## src/rtl/td4_prog_loader_if.sv

```systemverilog
// Load-stream and fetch-port bundle between a program source / TD4 cpu and the
// writable program memory in td4_prog_loader.
interface td4_prog_loader_if #(
    parameter int AW = 4,
    parameter int DW = 8
) ();
    logic [AW-1:0] address;
    logic [DW-1:0] instr;
    logic          ld_start;
    logic          ld_valid;
    logic [DW-1:0] ld_data;
    logic          ld_ready;
    logic          cpu_n_reset;
    logic          busy;
    logic          loaded;
    logic          error;

    modport master (
        output address, ld_start, ld_valid, ld_data,
        input  instr, ld_ready, cpu_n_reset, busy, loaded, error
    );

    modport slave (
        input  address, ld_start, ld_valid, ld_data,
        output instr, ld_ready, cpu_n_reset, busy, loaded, error
    );
endinterface

```

## src/rtl/td4_prog_loader.sv

```systemverilog
// Writable 16x8 program memory for the TD4 cpu: byte-stream loader with optional
// checksum, holding the cpu in reset until a verified image is in place.
module td4_prog_loader #(
    parameter int AW          = 4,
    parameter int DW          = 8,
    parameter int CHECKSUM_EN = 1,
    parameter int HOLD_CYCLES = 2
) (
    input  logic               clk,
    input  logic               reset,
    td4_prog_loader_if.slave   bus
);
    localparam int WORDS = 2 ** AW;
    localparam int HW    = (HOLD_CYCLES > 1) ? $clog2(HOLD_CYCLES) : 1;

    typedef enum logic [2:0] {
        IDLE,
        LOAD,
        CHK,
        RELEASE,
        RUN,
        ERR
    } state_t;

    state_t        state_q, state_d;
    logic [DW-1:0] mem_q [WORDS];
    logic [AW-1:0] wp_q, wp_d;
    logic [DW-1:0] sum_q, sum_d;
    logic [HW-1:0] hold_q, hold_d;
    logic          we;
    logic          xfer;
    logic          cpu_n_reset_q;
    logic          ld_ready_q;
    logic          busy_q;
    logic          loaded_q;
    logic          error_q;

    assign xfer = bus.ld_valid & ld_ready_q;

    always_comb begin
        state_d = state_q;
        wp_d    = wp_q;
        sum_d   = sum_q;
        hold_d  = hold_q;
        we      = 1'b0;
        // A restart wins over everything, including a byte offered in the same cycle.
        if (bus.ld_start) begin
            state_d = LOAD;
            wp_d    = '0;
            sum_d   = '0;
        end else begin
            case (state_q)
                LOAD: begin
                    if (xfer) begin
                        we    = 1'b1;
                        sum_d = sum_q + bus.ld_data;
                        wp_d  = wp_q + 1'b1;
                        if (&wp_q) begin
                            state_d = (CHECKSUM_EN != 0) ? CHK : RELEASE;
                            hold_d  = HW'(HOLD_CYCLES - 1);
                        end
                    end
                end
                CHK: begin
                    if (xfer) begin
                        state_d = (bus.ld_data == sum_q) ? RELEASE : ERR;
                        hold_d  = HW'(HOLD_CYCLES - 1);
                    end
                end
                RELEASE: begin
                    if (hold_q == '0) begin
                        state_d = RUN;
                    end else begin
                        hold_d = hold_q - 1'b1;
                    end
                end
                default: ;
            endcase
        end
    end

    always_ff @(posedge clk or posedge reset) begin
        if (reset) begin
            state_q       <= IDLE;
            wp_q          <= '0;
            sum_q         <= '0;
            hold_q        <= '0;
            cpu_n_reset_q <= 1'b0;
            ld_ready_q    <= 1'b0;
            busy_q        <= 1'b0;
            loaded_q      <= 1'b0;
            error_q       <= 1'b0;
            for (int i = 0; i < WORDS; i++) begin
                mem_q[i] <= '0;
            end
        end else begin
            state_q <= state_d;
            wp_q    <= wp_d;
            sum_q   <= sum_d;
            hold_q  <= hold_d;
            if (we) begin
                mem_q[wp_q] <= bus.ld_data;
            end
            // Status flags are decoded from the next state so they change on the same edge.
            cpu_n_reset_q <= (state_d == RUN);
            ld_ready_q    <= (state_d == LOAD) || (state_d == CHK);
            busy_q        <= (state_d == LOAD) || (state_d == RELEASE);
            loaded_q      <= (state_d == RUN);
            error_q       <= (state_d == ERR);
        end
    end

    assign bus.instr       = mem_q[bus.address];
    assign bus.ld_ready    = ld_ready_q;
    assign bus.cpu_n_reset = cpu_n_reset_q;
    assign bus.busy        = busy_q;
    assign bus.loaded      = loaded_q;
    assign bus.error       = error_q;
endmodule

```

## src/flat_wrapper.sv

```systemverilog
// flat-port wrapper written by rule: the top's interface ports become plain ports
module td4_prog_loader_flat 
#(
    parameter int AW          = 4,
    parameter int DW          = 8,
    parameter int CHECKSUM_EN = 1,
    parameter int HOLD_CYCLES = 2
)
  (clk, reset, bus_address, bus_ld_start, bus_ld_valid, bus_ld_data, bus_instr, bus_ld_ready, bus_cpu_n_reset, bus_busy, bus_loaded, bus_error);
  td4_prog_loader_if #(.AW(AW), .DW(DW)) bus_i ();
  input  logic clk;
  input  logic reset;
  input wire logic [$bits(bus_i.address)-1:0] bus_address;
  input wire logic [$bits(bus_i.ld_start)-1:0] bus_ld_start;
  input wire logic [$bits(bus_i.ld_valid)-1:0] bus_ld_valid;
  input wire logic [$bits(bus_i.ld_data)-1:0] bus_ld_data;
  output wire logic [$bits(bus_i.instr)-1:0] bus_instr;
  output wire logic [$bits(bus_i.ld_ready)-1:0] bus_ld_ready;
  output wire logic [$bits(bus_i.cpu_n_reset)-1:0] bus_cpu_n_reset;
  output wire logic [$bits(bus_i.busy)-1:0] bus_busy;
  output wire logic [$bits(bus_i.loaded)-1:0] bus_loaded;
  output wire logic [$bits(bus_i.error)-1:0] bus_error;
  assign bus_i.address = bus_address;
  assign bus_i.ld_start = bus_ld_start;
  assign bus_i.ld_valid = bus_ld_valid;
  assign bus_i.ld_data = bus_ld_data;
  assign bus_instr = bus_i.instr;
  assign bus_ld_ready = bus_i.ld_ready;
  assign bus_cpu_n_reset = bus_i.cpu_n_reset;
  assign bus_busy = bus_i.busy;
  assign bus_loaded = bus_i.loaded;
  assign bus_error = bus_i.error;
  td4_prog_loader #(.AW(AW), .DW(DW), .CHECKSUM_EN(CHECKSUM_EN), .HOLD_CYCLES(HOLD_CYCLES)) u_core (.clk(clk), .reset(reset), .bus(bus_i));
endmodule
```

## config.mk

```make
export PLATFORM = asap7
export DESIGN_NAME = td4_prog_loader_flat
export DESIGN_NICKNAME = d
export VERILOG_FILES = /design/src/rtl/td4_prog_loader_if.sv /design/src/rtl/td4_prog_loader.sv /design/src/flat_wrapper.sv
export SDC_FILE = /design/constraint.sdc
export NUM_CORES = 1
export LEC_CHECK = 0
export BUFFER_PORTS_ARGS = -buffer_cell BUFx2_ASAP7_75t_R
export CAP_MARGIN = 0
export CORE_ASPECT_RATIO = 1.5
export CORE_MARGIN = 1.2
export CORE_UTILIZATION = 65
export CORNER = BC
export CTS_CLUSTER_DIAMETER = 5
export DETAILED_ROUTE_END_ITERATION = 8
export PLACE_DENSITY = 0.85
export RECOVER_POWER = 100
export SYNTH_ARGS = -nofsm -noshare
export SYNTH_HDL_FRONTEND = slang
export SYNTH_SLANG_ARGS = --single-unit
```

## constraint.sdc

```tcl
# times in ps, capacitances in fF
create_clock -name clk -period 480 [get_ports clk]
set_input_delay 48 -clock clk [delete_from_list [all_inputs] [get_ports clk]]
set_output_delay 48 -clock clk [all_outputs]
set_load 1 [all_outputs]
```

After elaboration in Yosys (flattened, before gate mapping). Cells that the tools add are included.

Bits of input ports: 16. RAM bits: 0. ROM bits: 0. Bits in registers: 148. Output and inout port bits: 13. Memories: 0. Logic and storage cells: 82. Bits in latches: 0.

Multiplexer cells: 27. Bitwise operators: 4. Magnitude comparators: 3. $mul: 0. Div/mod/pow operators: 0. Shift-type cells: 0. Reductions and logical operators: 9. Add/sub/neg operators: 3. Eq/ne operators: 12.

Operator list (number): 128-bit bitwise mux (1); 8-bit two-way mux (6); 8-bit binary-select mux with 4-bit select (1); 8-bit demux with 4-bit select (1); 3-bit two-way mux (6); 3-bit by 2-bit equality test with 1-bit output (second input constant) (4); 4-bit two-way mux (3); 5-bit >= comparator (second input constant) (2); 4-bit inverter with 5-bit output (2); 3-bit one-hot mux with 3 select lines (1); 8-bit adder (1); 8-bit equality test (1); 1-bit two-way mux (7); 3-bit by 1-bit equality test with 1-bit output (second input constant) (2); 3-bit equality test (second input constant) (2); 2-bit by 1-bit inequality test with 1-bit output (second input constant) (3); 5-bit by 1-bit less-than comparator with 1-bit output (second input constant) (1); 5-bit AND reduction (1); 4-bit by 1-bit adder with 4-bit output (second input constant) (1); 4-bit AND reduction (1); 2-bit nonzero test (2); 1-bit one-hot mux with 3 select lines (1); 3-bit nonzero test (1); 1-bit logical OR (2); other kinds (5) (5).

Longest topological paths before layout. Gate-level depths: netlist of run 1.

Depth in word-level cells: 7. Depth in mapped cells: 10. Depth with buffers taken out: 9.

Worst setup path after synthesis of run 1. No wires, ideal clock.

Path type: input to register. Start point: input bus_ld_data[1]. End point: register u_core.sum_q[6]. Setup time: 15.6 ps. Stages on the path: 10. Setup slack: 236.7 ps. Arrival time: 227.7 ps. Cell sequence: BUFx2 -> INVx1 -> OA222x2 -> AOI211x1 -> AO21x1 -> AND2x2 -> FAx1 -> XNOR2x2 -> OA21x2 -> OAI22x1.

Word-level cells in the longest chain between the ends: 4.

RTL lines: start, declared (RTL line flat_wrapper.sv:16) `input wire logic [$bits(bus_i.ld_data)-1:0] bus_ld_data;`; 8-bit adder (RTL line td4_prog_loader.sv:56) `sum_d = sum_q + bus.ld_data;`; 8-bit two-way mux (RTL line td4_prog_loader.sv:54) `if (xfer) begin`; 8-bit two-way mux (RTL line td4_prog_loader.sv:52) `case (state_q)`; 8-bit two-way mux (RTL line td4_prog_loader.sv:47) `if (bus.ld_start) begin`; end signal, assigned (RTL line td4_prog_loader.sv:99) `sum_q <= sum_d;`; end, declared (RTL line td4_prog_loader.sv:28) `logic [DW-1:0] sum_q, sum_d;`.

No other way between the ends. The select of a mux whose other input is x is not followed. A chain may end at the register's enable or synchronous reset.

Final worst setup path of run 1.
Start point: input bus_address[1]. End point: output bus_instr[1].

Word-level cells in the longest chain between the ends: 4.

RTL lines: start, declared (RTL line flat_wrapper.sv:13) `input wire logic [$bits(bus_i.address)-1:0] bus_address;`; 4-bit inverter with 5-bit output (not written as such) (RTL line td4_prog_loader.sv:113) `assign bus.instr = mem_q[bus.address];`; 8-bit binary-select mux with 4-bit select (RTL line td4_prog_loader.sv:113); 8-bit two-way mux (not written as such) (2 in series) (RTL line td4_prog_loader.sv:113); end, declared (RTL line flat_wrapper.sv:17) `output wire logic [$bits(bus_i.instr)-1:0] bus_instr;`.

No other way between the ends. The select of a mux whose other input is x is not followed.

==> out/metrics.csv, run 1 <==
metric;value;unit
status;finished, final reports clean;
Seq pwr share;41.3;%
Switching Share;28.7;%
Clk network pwr share;30.1;%
clock latency on the worst-skew pair;63;ps
clk buf depth;2;
initial core utilization;66.7;%
Hold Crit Start;bus_ld_start;
total track usage;11.6;%
number of remaining DRC errors;0;
hold_ws;15.1;ps
Total Nets Final;1017;
Core Area;184;um2
Routed WL;2.43;mm
placed inst area;128;um2
Final Non-Filler Cells;1132;
fmax;3050;MHz
die height;19.2;um
worst IR drop on VDD;7.65;mV
total gr overflow;0;
Die ar.;262;um2
Yosys reg bits;148;
setup bufs post-CTS;0;
Compound-Gate Fraction of Synth Area;24.8;%
Slew HR;8.38;%
mean post-synth cell area;0.141;um2
crit path DAT;280;ps
Final Hold Fails;0;
Site Rows;61;
Setup TNS Final;0;ps
top_reg_cell synth;DFFASRHQNx1;
Final Cell Area;134;um2
DR vias;8243;
CTS resizes;0;
Syn Inst Count;873;
die width;13.6;um
port buffer count;28;
H-Tree Depth;4;
clock root buffer;BUFx4;
Final WS setup;152;ps
Int Pwr;1.17;mW
Hold Path Stages;3;
Final setup viols;0;
largest net degree at the start of global routing;50;
Finished Core Util;72.7;%
crit share post-route;68.4;%
worst clock skew;4.49;ps
CTS tree;done;
max_cap viols;0;
HP Class;in2reg;
largest fanout on the critical path;49;
n_diodes;0;
Ports;29;
combinational power share;28.6;%
gpl congestion;0.563;
R2R cell count;7;
Power Total;1.64;mW
library cells used by synthesis;34;
global-route wire length before repair;3.84;mm
asr flop ratio synth;100;%
Critical Path Source Type;input pin;
Slew Limit Fails;0;
Setup Crit Path Kind;in2out;
Adder-Cell Fraction of Synth Area;0.498;%
share of layout cells above drive strength 1;30.7;%
CP endpoint kind;primary output;
Clk pin slew, worst setup/hold paths;13;ps
First-pass DRT Iterations;4;
FF-to-FF setup slack;154;ps
PwrDens;12300;nW/um2
simple-gate area share of the yosys netlist;18.0;%
routed wire length per instance;2.15;um
pre-CTS setup slack;167;ps
RSZ-0062 raised after global routing;false;
Starting DRT DRC Count;195;
min Tclk post-route;328;ps
dpl hpwl;1.63;mm
P_sw;471;uW
CTS buffer count;17;
Layout area overhead;8.94;%
Hold Buf Count CTS;0;
Hold Path Sink;u_core.state_q[1];
worst r2r src;u_core.state_q[0];
Antenna Nets Post-Route;0;
placed insts;1101;
sequential share of the synthesized area;45.7;%
Post-Synthesis Cell Area;123;um2
Crit Reg-Reg Endpoint;u_core.mem_q[20];
yosys warns;1;
Slew @ Worst Pin;293;ps
largest family of logic cells by synthesized area;compound AO/OA/AOI/OAI gates;
Critical Path RT;432;ps
Clock Sink Count;148;
Leak;70.3;nW
vias per inst;7.28;
post-synthesis xor/xnor area fraction;1.83;%
vias in the first global route;7428;
how the worst max path moves through the flow:
stage	from	endpoint	slack (ps)	cells past startpoint
after floorplan	reset	u_core.bus.busy	155	1
after global placement	bus_address[0]	bus_instr[2]	168	8
after detailed placement	bus_address[1]	bus_instr[1]	167	8
after CTS	u_core.state_q[0]	u_core.mem_q[85]	166	7
after global routing	u_core.state_q[0]	u_core.mem_q[81]	145	7
final	bus_address[1]	bus_instr[1]	152	8
cell usage in the layout, fill, tap and decap left out, types with 2 or more instances in the layout:
cell and n:
AND2x2 8, AND3x1 13, AND4x1 3, AO21x1 62, AO22x1 4, AOI21x1 2, BUFx10 16, BUFx12 5
BUFx2 32, BUFx3 4, BUFx8 5, DFFASRHQNx1 148, FAx1 3, INVx1 89, INVx3 2, NAND2x1 171
NOR2x1 4, OA211x2 58, OA21x2 145, OAI21x1 13, OAI22x1 4, OR2x2 16, OR3x1 27, OR4x1 3
OR5x1 2, TIEHIx1 148, XNOR2x2 3, XOR2x2 11
Yosys cell counts, types with 8 or more instances:
library cell / n / area (um2)
OA21x2: 145 / 14.8
AND3x1: 13 / 1.14
INVx1: 88 / 3.85
OR2x2: 16 / 1.40
XOR2x2: 11 / 1.76
AO21x1: 62 / 5.42
OAI21x1: 13 / 1.52
AND2x2: 8 / 0.700
BUFx6f: 11 / 1.60
OR3x1: 27 / 2.36
OA211x2: 58 / 6.77
DFFASRHQNx1: 148 / 56.1
BUFx2: 50 / 3.65
BUFx3: 10 / 0.875
NAND2x1: 171 / 15.0
worst max-delay path, cell delays in order:
cell and delay (ps):
BUFx2 57, INVx1 20, BUFx2 36, OA211x2 38, OR3x1 25, AND3x1 15, AO21x1 15, BUFx2 14
sequential cells by signal, summed over array words and instances, names as in the netlist:
signal	count
u_core.sum_q	8
u_core.bus.cpu_n_reset	1
u_core.mem_q	128
u_core.bus.error	1
u_core.state_q	3
u_core.bus.ld_ready	1
u_core.wp_q	4
u_core.hold_q	1
u_core.bus.busy	1
layer usage:
metal,wire length (um),global-route usage (%)
M2,775,26.6
M3,1330,25.4
M4,289,2.42
M5,35,2.29
M6,0,0
M7,0,0
cell families after synthesis:
logic type,count (synthesis)
other,1
adder cells (fa/ha/maj),3
flip-flops,148
buffers and inverters,166
XOR/XNOR,14
AND/OR/NAND/NOR,249
AO/OA/AOI/OAI,292
power groups by stage:
stage | logic [mW] | clock network [mW] | registers [mW]
final | 0.470 | 0.495 | 0.679
after global routing | 0.489 | 0.512 | 0.684
after CTS | 0.468 | 0.498 | 0.678
after detailed placement | 0.465 | 0 | 0.686
after global placement | 0.459 | 0 | 0.686
after floorplan | 0.434 | 0 | 0.677
layout make-up:
class / count / area, um2
multi-input cells: 558 / 55.4
clock buffers: 27 / 5.41
well taps: 122 / 3.56
flip-flops and latches: 148 / 56.1
inverters: 89 / 3.89
fillers: 944 / 50.3
repair buffers: 36 / 2.68
tie cells: 148 / 6.47
clock inverters: 4 / 0.335
(Power assumes the default switching activity.)
==> run 2, diff against run 1 <==
--- a/config.mk
+++ b/config.mk
@@ -5,15 +5,16 @@
 export SDC_FILE = /design/constraint.sdc
 export NUM_CORES = 1
 export LEC_CHECK = 0
+export ABC_AREA = 1
 export BUFFER_PORTS_ARGS = -buffer_cell BUFx2_ASAP7_75t_R
 export CAP_MARGIN = 0
 export CORE_ASPECT_RATIO = 1.5
 export CORE_MARGIN = 1.2
-export CORE_UTILIZATION = 65
+export CORE_UTILIZATION = 62
 export CORNER = BC
 export CTS_CLUSTER_DIAMETER = 5
 export DETAILED_ROUTE_END_ITERATION = 8
-export PLACE_DENSITY = 0.85
+export PLACE_DENSITY = 0.82
 export RECOVER_POWER = 100
 export SYNTH_ARGS = -nofsm -noshare
 export SYNTH_HDL_FRONTEND = slang
==> constraint.sdc (replaced) <==
# times in ps, capacitances in fF
create_clock -name clk -period 335 [get_ports clk]
set_input_delay 33.5 -clock clk [delete_from_list [all_inputs] [get_ports clk]]
set_output_delay 33.5 -clock clk [all_outputs]
set_load 1 [all_outputs]
==> run 2 against run 1 <==
The run now ends with capacitance limit, slew limit unresolved; die area increased by 1.9%; combinational power down 38%; register-to-register slack lost 100 ps; clock-buffer cell count unchanged; sequential power hardly changed; routed wire length grew 1.4%; critical path depth unchanged; final cell count fell by 2.8%; flip-flop and latch count is the same; design area down 1.4%; highest routed layer unchanged.
==> out/metrics.csv, run 2 <==
metric;value;unit;change
vias per inst;7.34;;was 7.28
largest fanout on the critical path;36;;was 49
Yosys reg bits;148;;unchanged
Starting DRT DRC Count;158;;was 195
Critical Path RT;389;ps;was 432 ps
Syn Inst Count;818;;was 873
worst r2r src;u_core.state_q[0];;unchanged
total area of sequential cells;56.1;um2;unchanged
area share of the largest cell type after synthesis;46.8;%;was 45.7%
crit path DAT;337;ps;was 280 ps
asr flop ratio synth;100;%;unchanged
max reg flops;128;;unchanged
routed wire length per instance;2.24;um;was 2.15 um
DR vias;8074;;was 8243
worst clock skew;4.00;ps;was 4.49 ps
library cells used by synthesis;36;;was 34
fmax;3540;MHz;
max_cap viols;1;;was 0
mean post-synth cell area;0.147;um2;was 0.141 um2
die height;19.4;um;was 19.2 um
CTS buffer count;17;;unchanged
Clk network pwr share;41.3;%;was 30.1%
Critical Path Source Type;register;;was input pin
R2R cell count;8;;was 7
synth top area cells;DFFASRHQNx1, AO21x1, NAND2x1;;was DFFASRHQNx1, NAND2x1, OA21x2
Antenna Nets Post-Route;0;;unchanged
share of layout cells above drive strength 1;19.1;%;was 30.7%
Ports;29;;unchanged
FF-to-FF setup slack;52;ps;was 154 ps
Finished Core Util;69.9;%;was 72.7%
Slew @ Worst Pin;440;ps;was 293 ps
placed insts;1068;;was 1101
global-route wire length before repair;3.87;mm;was 3.84 mm
First-pass DRT Iterations;4;;unchanged
top_reg_cell synth;DFFASRHQNx1;;unchanged
port buffer count;28;;unchanged
Total Nets Final;982;;was 1017
clk buf depth;2;;unchanged
yosys warns;1;;unchanged
violated checks;capacitance limit, slew limit;;
Core Area;189;um2;was 184 um2
dominant cell type by area after synthesis;DFFASRHQNx1;;unchanged
Leak;69.4;nW;was 70.3 nW
Hold Path Stages;2;;was 3
total track usage;11.3;%;was 11.6%
setup bufs post-CTS;0;;unchanged
crit share post-route;84.4;%;
Slew Limit Fails;71;;was 0
Switching Share;27.4;%;was 28.7%
Clk pin slew, worst setup/hold paths;12;ps;was 13 ps
Hold Crit Start;bus_ld_data[4];;was bus_ld_start
hold_ws;6.82;ps;was 15.1 ps
Final Cell Area;132;um2;was 134 um2
Clock Sink Count;148;;unchanged
Crit Reg-Reg Endpoint;u_core.mem_q[74];;was u_core.mem_q[20]
Die ar.;267;um2;was 262 um2
CP endpoint kind;register;;was primary output
CTS tree;done;;unchanged
Layout area overhead;10.1;%;was 8.94%
worst IR drop on VDD;10.4;mV;was 7.65 mV
sequential share of the synthesized area;46.8;%;was 45.7%
commonest cells after routing, fill and taps aside;AO21x1, DFFASRHQNx1, TIEHIx1;;was NAND2x1, DFFASRHQNx1, TIEHIx1
Top reg by flops;u_core.mem_q;;unchanged
Hold Buf Count CTS;0;;unchanged
HP Class;in2reg;;unchanged
clock root buffer;BUFx4;;unchanged
Post-Synthesis Cell Area;120;um2;was 123 um2
min Tclk post-route;283;ps;
status;complete, but fails checks;;was finished, final reports clean
clock latency on the worst-skew pair;63;ps;about the same
number of remaining DRC errors;0;;unchanged
leading cell type in the layout, fill and taps excluded;AO21x1;;was NAND2x1
Setup Crit Path Kind;reg2reg;;was in2out
Routed WL;2.46;mm;was 2.43 mm
CTS resizes;0;;unchanged
Site Rows;62;;was 61
total gr overflow;0;;unchanged
n_diodes;0;;unchanged
synth cell count leaders;AO21x1, DFFASRHQNx1, NAND2x1;;was NAND2x1, DFFASRHQNx1, OA21x2
M3 wire len;1.32;mm;was 1.33 mm
multi-input combinational cell area;55.5;um2;was 55.4 um2
placed inst area;128;um2;about the same
WL M2;770;um;was 775 um
dpl hpwl;1.69;mm;was 1.63 mm
Setup TNS Final;0;ps;unchanged
FILL cells;1000;;was 944
pre-CTS setup slack;78.2;ps;was 167 ps
die width;13.8;um;was 13.6 um
count leader, synth;AO21x1;;was NAND2x1
Slew HR;-37.4;%;was 8.38%
Final setup viols;0;;unchanged
H-Tree Depth;4;;unchanged
gpl congestion;0.549;;was 0.563
Power Total;1.65;mW;was 1.64 mW
P_sw;453;uW;was 471 uW
Final WS setup;52.3;ps;was 152 ps
Final Hold Fails;0;;unchanged
combinational power share;17.7;%;was 28.6%
Regs by FF count;u_core.mem_q (128), u_core.sum_q (8), u_core.wp_q (4);;unchanged
vias in the first global route;7114;;was 7428
Int Pwr;1.20;mW;was 1.17 mW
M4 WL;323;um;was 289 um
Seq pwr share;41.0;%;was 41.3%
Final Non-Filler Cells;1100;;was 1132
Hold Path Sink;u_core.mem_q[68];;was u_core.state_q[1]
RSZ-0062 raised after global routing;false;;unchanged
initial core utilization;63.5;%;was 66.7%
largest net degree at the start of global routing;71;;was 50
PwrDens;12500;nW/um2;was 12300 nW/um2
-- run 2: changes by cell type after synthesis, moves of 14 or more --
cell	delta
AO21x1	+148
OA211x2	-58
OA21x2	-53
INVx1	-49
NAND2x1	-48
NOR2x1	+30
OAI21x1	+30
OR3x1	-27
OR2x2	-14
-- run 2: worst max path at each step --
| stage | depth (start not counted) | slack (ps) | to | start |
|---|---|---|---|---|
| floorplan | 1 | 24 | u_core.bus.busy | reset |
| global placement | 9 | 80 | bus_instr[5] | bus_address[0] |
| detailed placement | 9 | 78 | bus_instr[5] | bus_address[0] |
| CTS | 9 | 78 | bus_instr[5] | bus_address[0] |
| global route | 3 | 42 | u_core.mem_q[10] | reset |
| finish | 8 | 52 | u_core.mem_q[74] | u_core.state_q[0] |
-- run 2: worst max-delay path, stage by stage, from the launching register on --
cell	delay, ps
DFFASRHQNx1	71
INVx8	10
NAND3x1	24
NOR2x1	34
NAND2x2	20
NOR2x1	14
AND2x6	27
NAND2x1	47
OAI21x1	12
-- run 2: cell families after synthesis --
logic type	share of synthesized area, %
flops	46.8
buf+inv	6.07
simple gates	15.2
other cells	0.0365
xor+xnor	1.61
compound gates	29.6
fa+ha+maj	0.730
-- run 2: area by class of cell --
class,instances,share of cell area [%]
clock buffers,27,3.86
flip-flops and latches,148,42.5
inverters,44,1.58
clock inverters,5,0.309
multi-input cells,570,42.1
well taps,124,2.74
repair buffers,34,2.01
tie cells,148,4.90
-- run 2: per-layer routing --
metal	track usage, %	part of all wire, %	vias to the layer above
M7	0	0	-
M6	0	0	0
M5	2.72	2.0	0
M4	2.28	13	33
M3	24.2	54	607
M2	25.9	31	4536
M1	-	-	2898
-- run 2: power groups by stage --
stage / logic (mW) / clock network (mW) / registers [mW]
finish: 0.293 / 0.683 / 0.677
global route: 0.307 / 0.705 / 0.680
CTS: 0.294 / 0.683 / 0.675
detailed placement: 0.293 / 0 / 0.687
global placement: 0.290 / 0 / 0.687
floorplan: 0.260 / 0 / 0.693
==> run 3, diff against run 2 <==
--- a/config.mk
+++ b/config.mk
@@ -10,11 +10,11 @@
 export CAP_MARGIN = 0
 export CORE_ASPECT_RATIO = 1.5
 export CORE_MARGIN = 1.2
-export CORE_UTILIZATION = 62
+export CORE_UTILIZATION = 56
 export CORNER = BC
 export CTS_CLUSTER_DIAMETER = 5
 export DETAILED_ROUTE_END_ITERATION = 8
-export PLACE_DENSITY = 0.82
+export PLACE_DENSITY = 0.78
 export RECOVER_POWER = 100
 export SYNTH_ARGS = -nofsm -noshare
 export SYNTH_HDL_FRONTEND = slang
==> constraint.sdc (replaced) <==
# times in ps, capacitances in fF
create_clock -name clk -period 230 [get_ports clk]
set_input_delay 23 -clock clk [delete_from_list [all_inputs] [get_ports clk]]
set_output_delay 23 -clock clk [all_outputs]
set_load 1 [all_outputs]
==> run 3 against run 2 <==
The run now ends clean; combinational power grew 55%; register-to-register slack got worse by 49 ps; die area increased by 9.1%; final cell count rose by 6.6%; power up 46%; critical path depth did not move; critical path type unchanged; largest cell class unchanged; largest power group is now registers.
==> out/metrics.csv, run 3 (synthesized netlist as in run 2, its figures left out) <==
metric;value;unit;change
status;finished, final reports clean;;was complete, but fails checks
Final setup viols;0;;unchanged
die width;14.3;um;was 13.8 um
CP endpoint kind;register;;unchanged
hold_ws;2.86;ps;was 6.82 ps
Starting DRT DRC Count;184;;was 158
placed insts;1107;;was 1068
leading cell type in the layout, fill and taps excluded;AO21x1;;unchanged
Site Rows;65;;was 62
Clock Sink Count;148;;unchanged
Layout area overhead;15.3;%;was 10.1%
Setup Crit Path Kind;reg2reg;;unchanged
Slew Limit Fails;0;;was 71
largest net degree at the start of global routing;38;;was 71
pre-CTS setup slack;18.2;ps;was 78.2 ps
die height;20.3;um;was 19.4 um
Final Non-Filler Cells;1173;;was 1100
Top reg by flops;u_core.mem_q;;unchanged
gpl congestion;0.587;;was 0.549
routed wire length per instance;2.22;um;was 2.24 um
top sig layer;M5;;unchanged
Critical Path Source Type;register;;unchanged
worst r2r src;u_core.state_q[0];;unchanged
min Tclk post-route;227;ps;was 283 ps
Final Hold Fails;0;;unchanged
clock root buffer;BUFx4;;unchanged
largest fanout on the critical path;36;;unchanged
n_diodes;0;;unchanged
worst path cell trace;INVx8 -> NAND3x1 -> NOR2x2 -> NAND2x1 -> NOR2x1 -> AND2x6 -> NAND2x2 -> OAI21x1;;was INVx8 -> NAND3x1 -> NOR2x1 -> NAND2x2 -> NOR2x1 -> AND2x6 -> NAND2x1 -> OAI21x1
global-route wire length before repair;4.06;mm;was 3.87 mm
Worst Setup SP;u_core.state_q[0];;unchanged
FF-to-FF setup slack;3;ps;was 52 ps
fmax;4400;MHz;was 3540 MHz
Die ar.;291;um2;was 267 um2
Regs by FF count;u_core.mem_q (128), u_core.sum_q (8), u_core.wp_q (4);;unchanged
Finished Core Util;66.3;%;was 69.9%
H-Tree Depth;4;;unchanged
R2R cell count;8;;unchanged
Routed WL;2.60;mm;was 2.46 mm
share of layout cells above drive strength 1;24.9;%;was 19.1%
CTS tree;done;;unchanged
crit path DAT;282;ps;was 337 ps
Slew HR;46.0;%;was -37.4%
Crit Reg-Reg Endpoint;u_core.mem_q[8];;was u_core.mem_q[74]
M3 wire len;1.44;mm;was 1.32 mm
vias in the first global route;7507;;was 7114
Worst path slowest cell;DFFASRHQNx1;;unchanged
HP Class;in2reg;;unchanged
total track usage;11.1;%;was 11.3%
initial core utilization;57.5;%;was 63.5%
PwrDens;17500;nW/um2;was 12500 nW/um2
First-pass DRT Iterations;4;;unchanged
DR vias;8407;;was 8074
WL M2;823;um;was 770 um
port buffer count;28;;unchanged
crit share post-route;98.8;%;was 84.4%
number of remaining DRC errors;0;;unchanged
max_cap viols;0;;was 1
Final Cell Area;138;um2;was 132 um2
worst clock skew;5.18;ps;was 4.00 ps
Clk pin slew, worst setup/hold paths;11;ps;was 12 ps
Slew @ Worst Pin;173;ps;was 440 ps
Final WS setup;2.85;ps;was 52.3 ps
Worst path max stage delay;58;ps;was 71 ps
Setup TNS Final;0;ps;unchanged
clk buf depth;2;;unchanged
placed inst area;131;um2;was 128 um2
CTS buffer count;17;;unchanged
vias per inst;7.17;;was 7.34
commonest cells after routing, fill and taps aside;AO21x1, DFFASRHQNx1, TIEHIx1;;unchanged
max reg flops;128;;unchanged
RSZ-0062 raised after global routing;true;;was false
clock latency on the worst-skew pair;64;ps;was 63 ps
worst IR drop on VDD;7.33;mV;was 10.4 mV
Core Area;208;um2;was 189 um2
Critical Path RT;285;ps;was 389 ps
Ports;29;;unchanged
Antenna Nets Post-Route;0;;unchanged
M4 WL;296;um;was 323 um
Worst setup endpoint;u_core.mem_q[8];;was u_core.mem_q[74]
Leak;75.5;nW;was 69.4 nW
Total Nets Final;1049;;was 982
dpl hpwl;1.78;mm;was 1.69 mm
Power Total;2.42;mW;was 1.65 mW
total gr overflow;0;;unchanged
## run 3: how the worst min path moves through the flow
stage | cells after the start | to | startpoint
final | 3 | u_core.mem_q[99] | bus_ld_data[3]
after global routing | 3 | u_core.mem_q[67] | bus_ld_data[3]
after CTS | 3 | u_core.mem_q[115] | bus_ld_data[3]
after detailed placement | 2 | u_core.mem_q[123] | reset
after global placement | 2 | u_core.mem_q[99] | reset
after floorplan | 1 | u_core.mem_q[16] | bus_ld_data[0]
## run 3: cell type report
| class | instances | area [um2] |
|---|---|---|
| clock buffer | 26 | 4.91 |
| clock inverter | 6 | 0.452 |
| fill | 1154 | 70.3 |
| inverter | 44 | 2.08 |
| multi-input combinational | 570 | 56.0 |
| sequential | 148 | 56.1 |
| tap | 130 | 3.79 |
| tie | 148 | 6.47 |
| timing repair buffer | 101 | 8.35 |
## run 3: power by group
group / internal (mW) / switching (mW)
combinational: 0.215 / 0.238
sequential: 0.931 / 0.0536
clock: 0.599 / 0.380
total: 1.75 / 0.671
## run 3: metal layers
metal,vias to the layer above,global-route usage [%]
M6,0,0
M7,-,0
M3,602,24.8
M5,0,2.42
M4,34,2.62
M1,3032,-
M2,4739,23.8
## run 3: critical path, delay by kind of cell (launching register included)
family                 cells  cell delay [ps]
AND/OR/NAND/NOR            6              130
buffers and inverters      1                8
flip-flops                 1               58
AO/OA/AOI/OAI              1               11
## run 3: repair_timing
item	CTS	global route
setup buffers	0	21
setup endpoints to repair	0	8
hold endpoints to repair	62	0
gates resized for setup	0	1
hold buffers	13	0
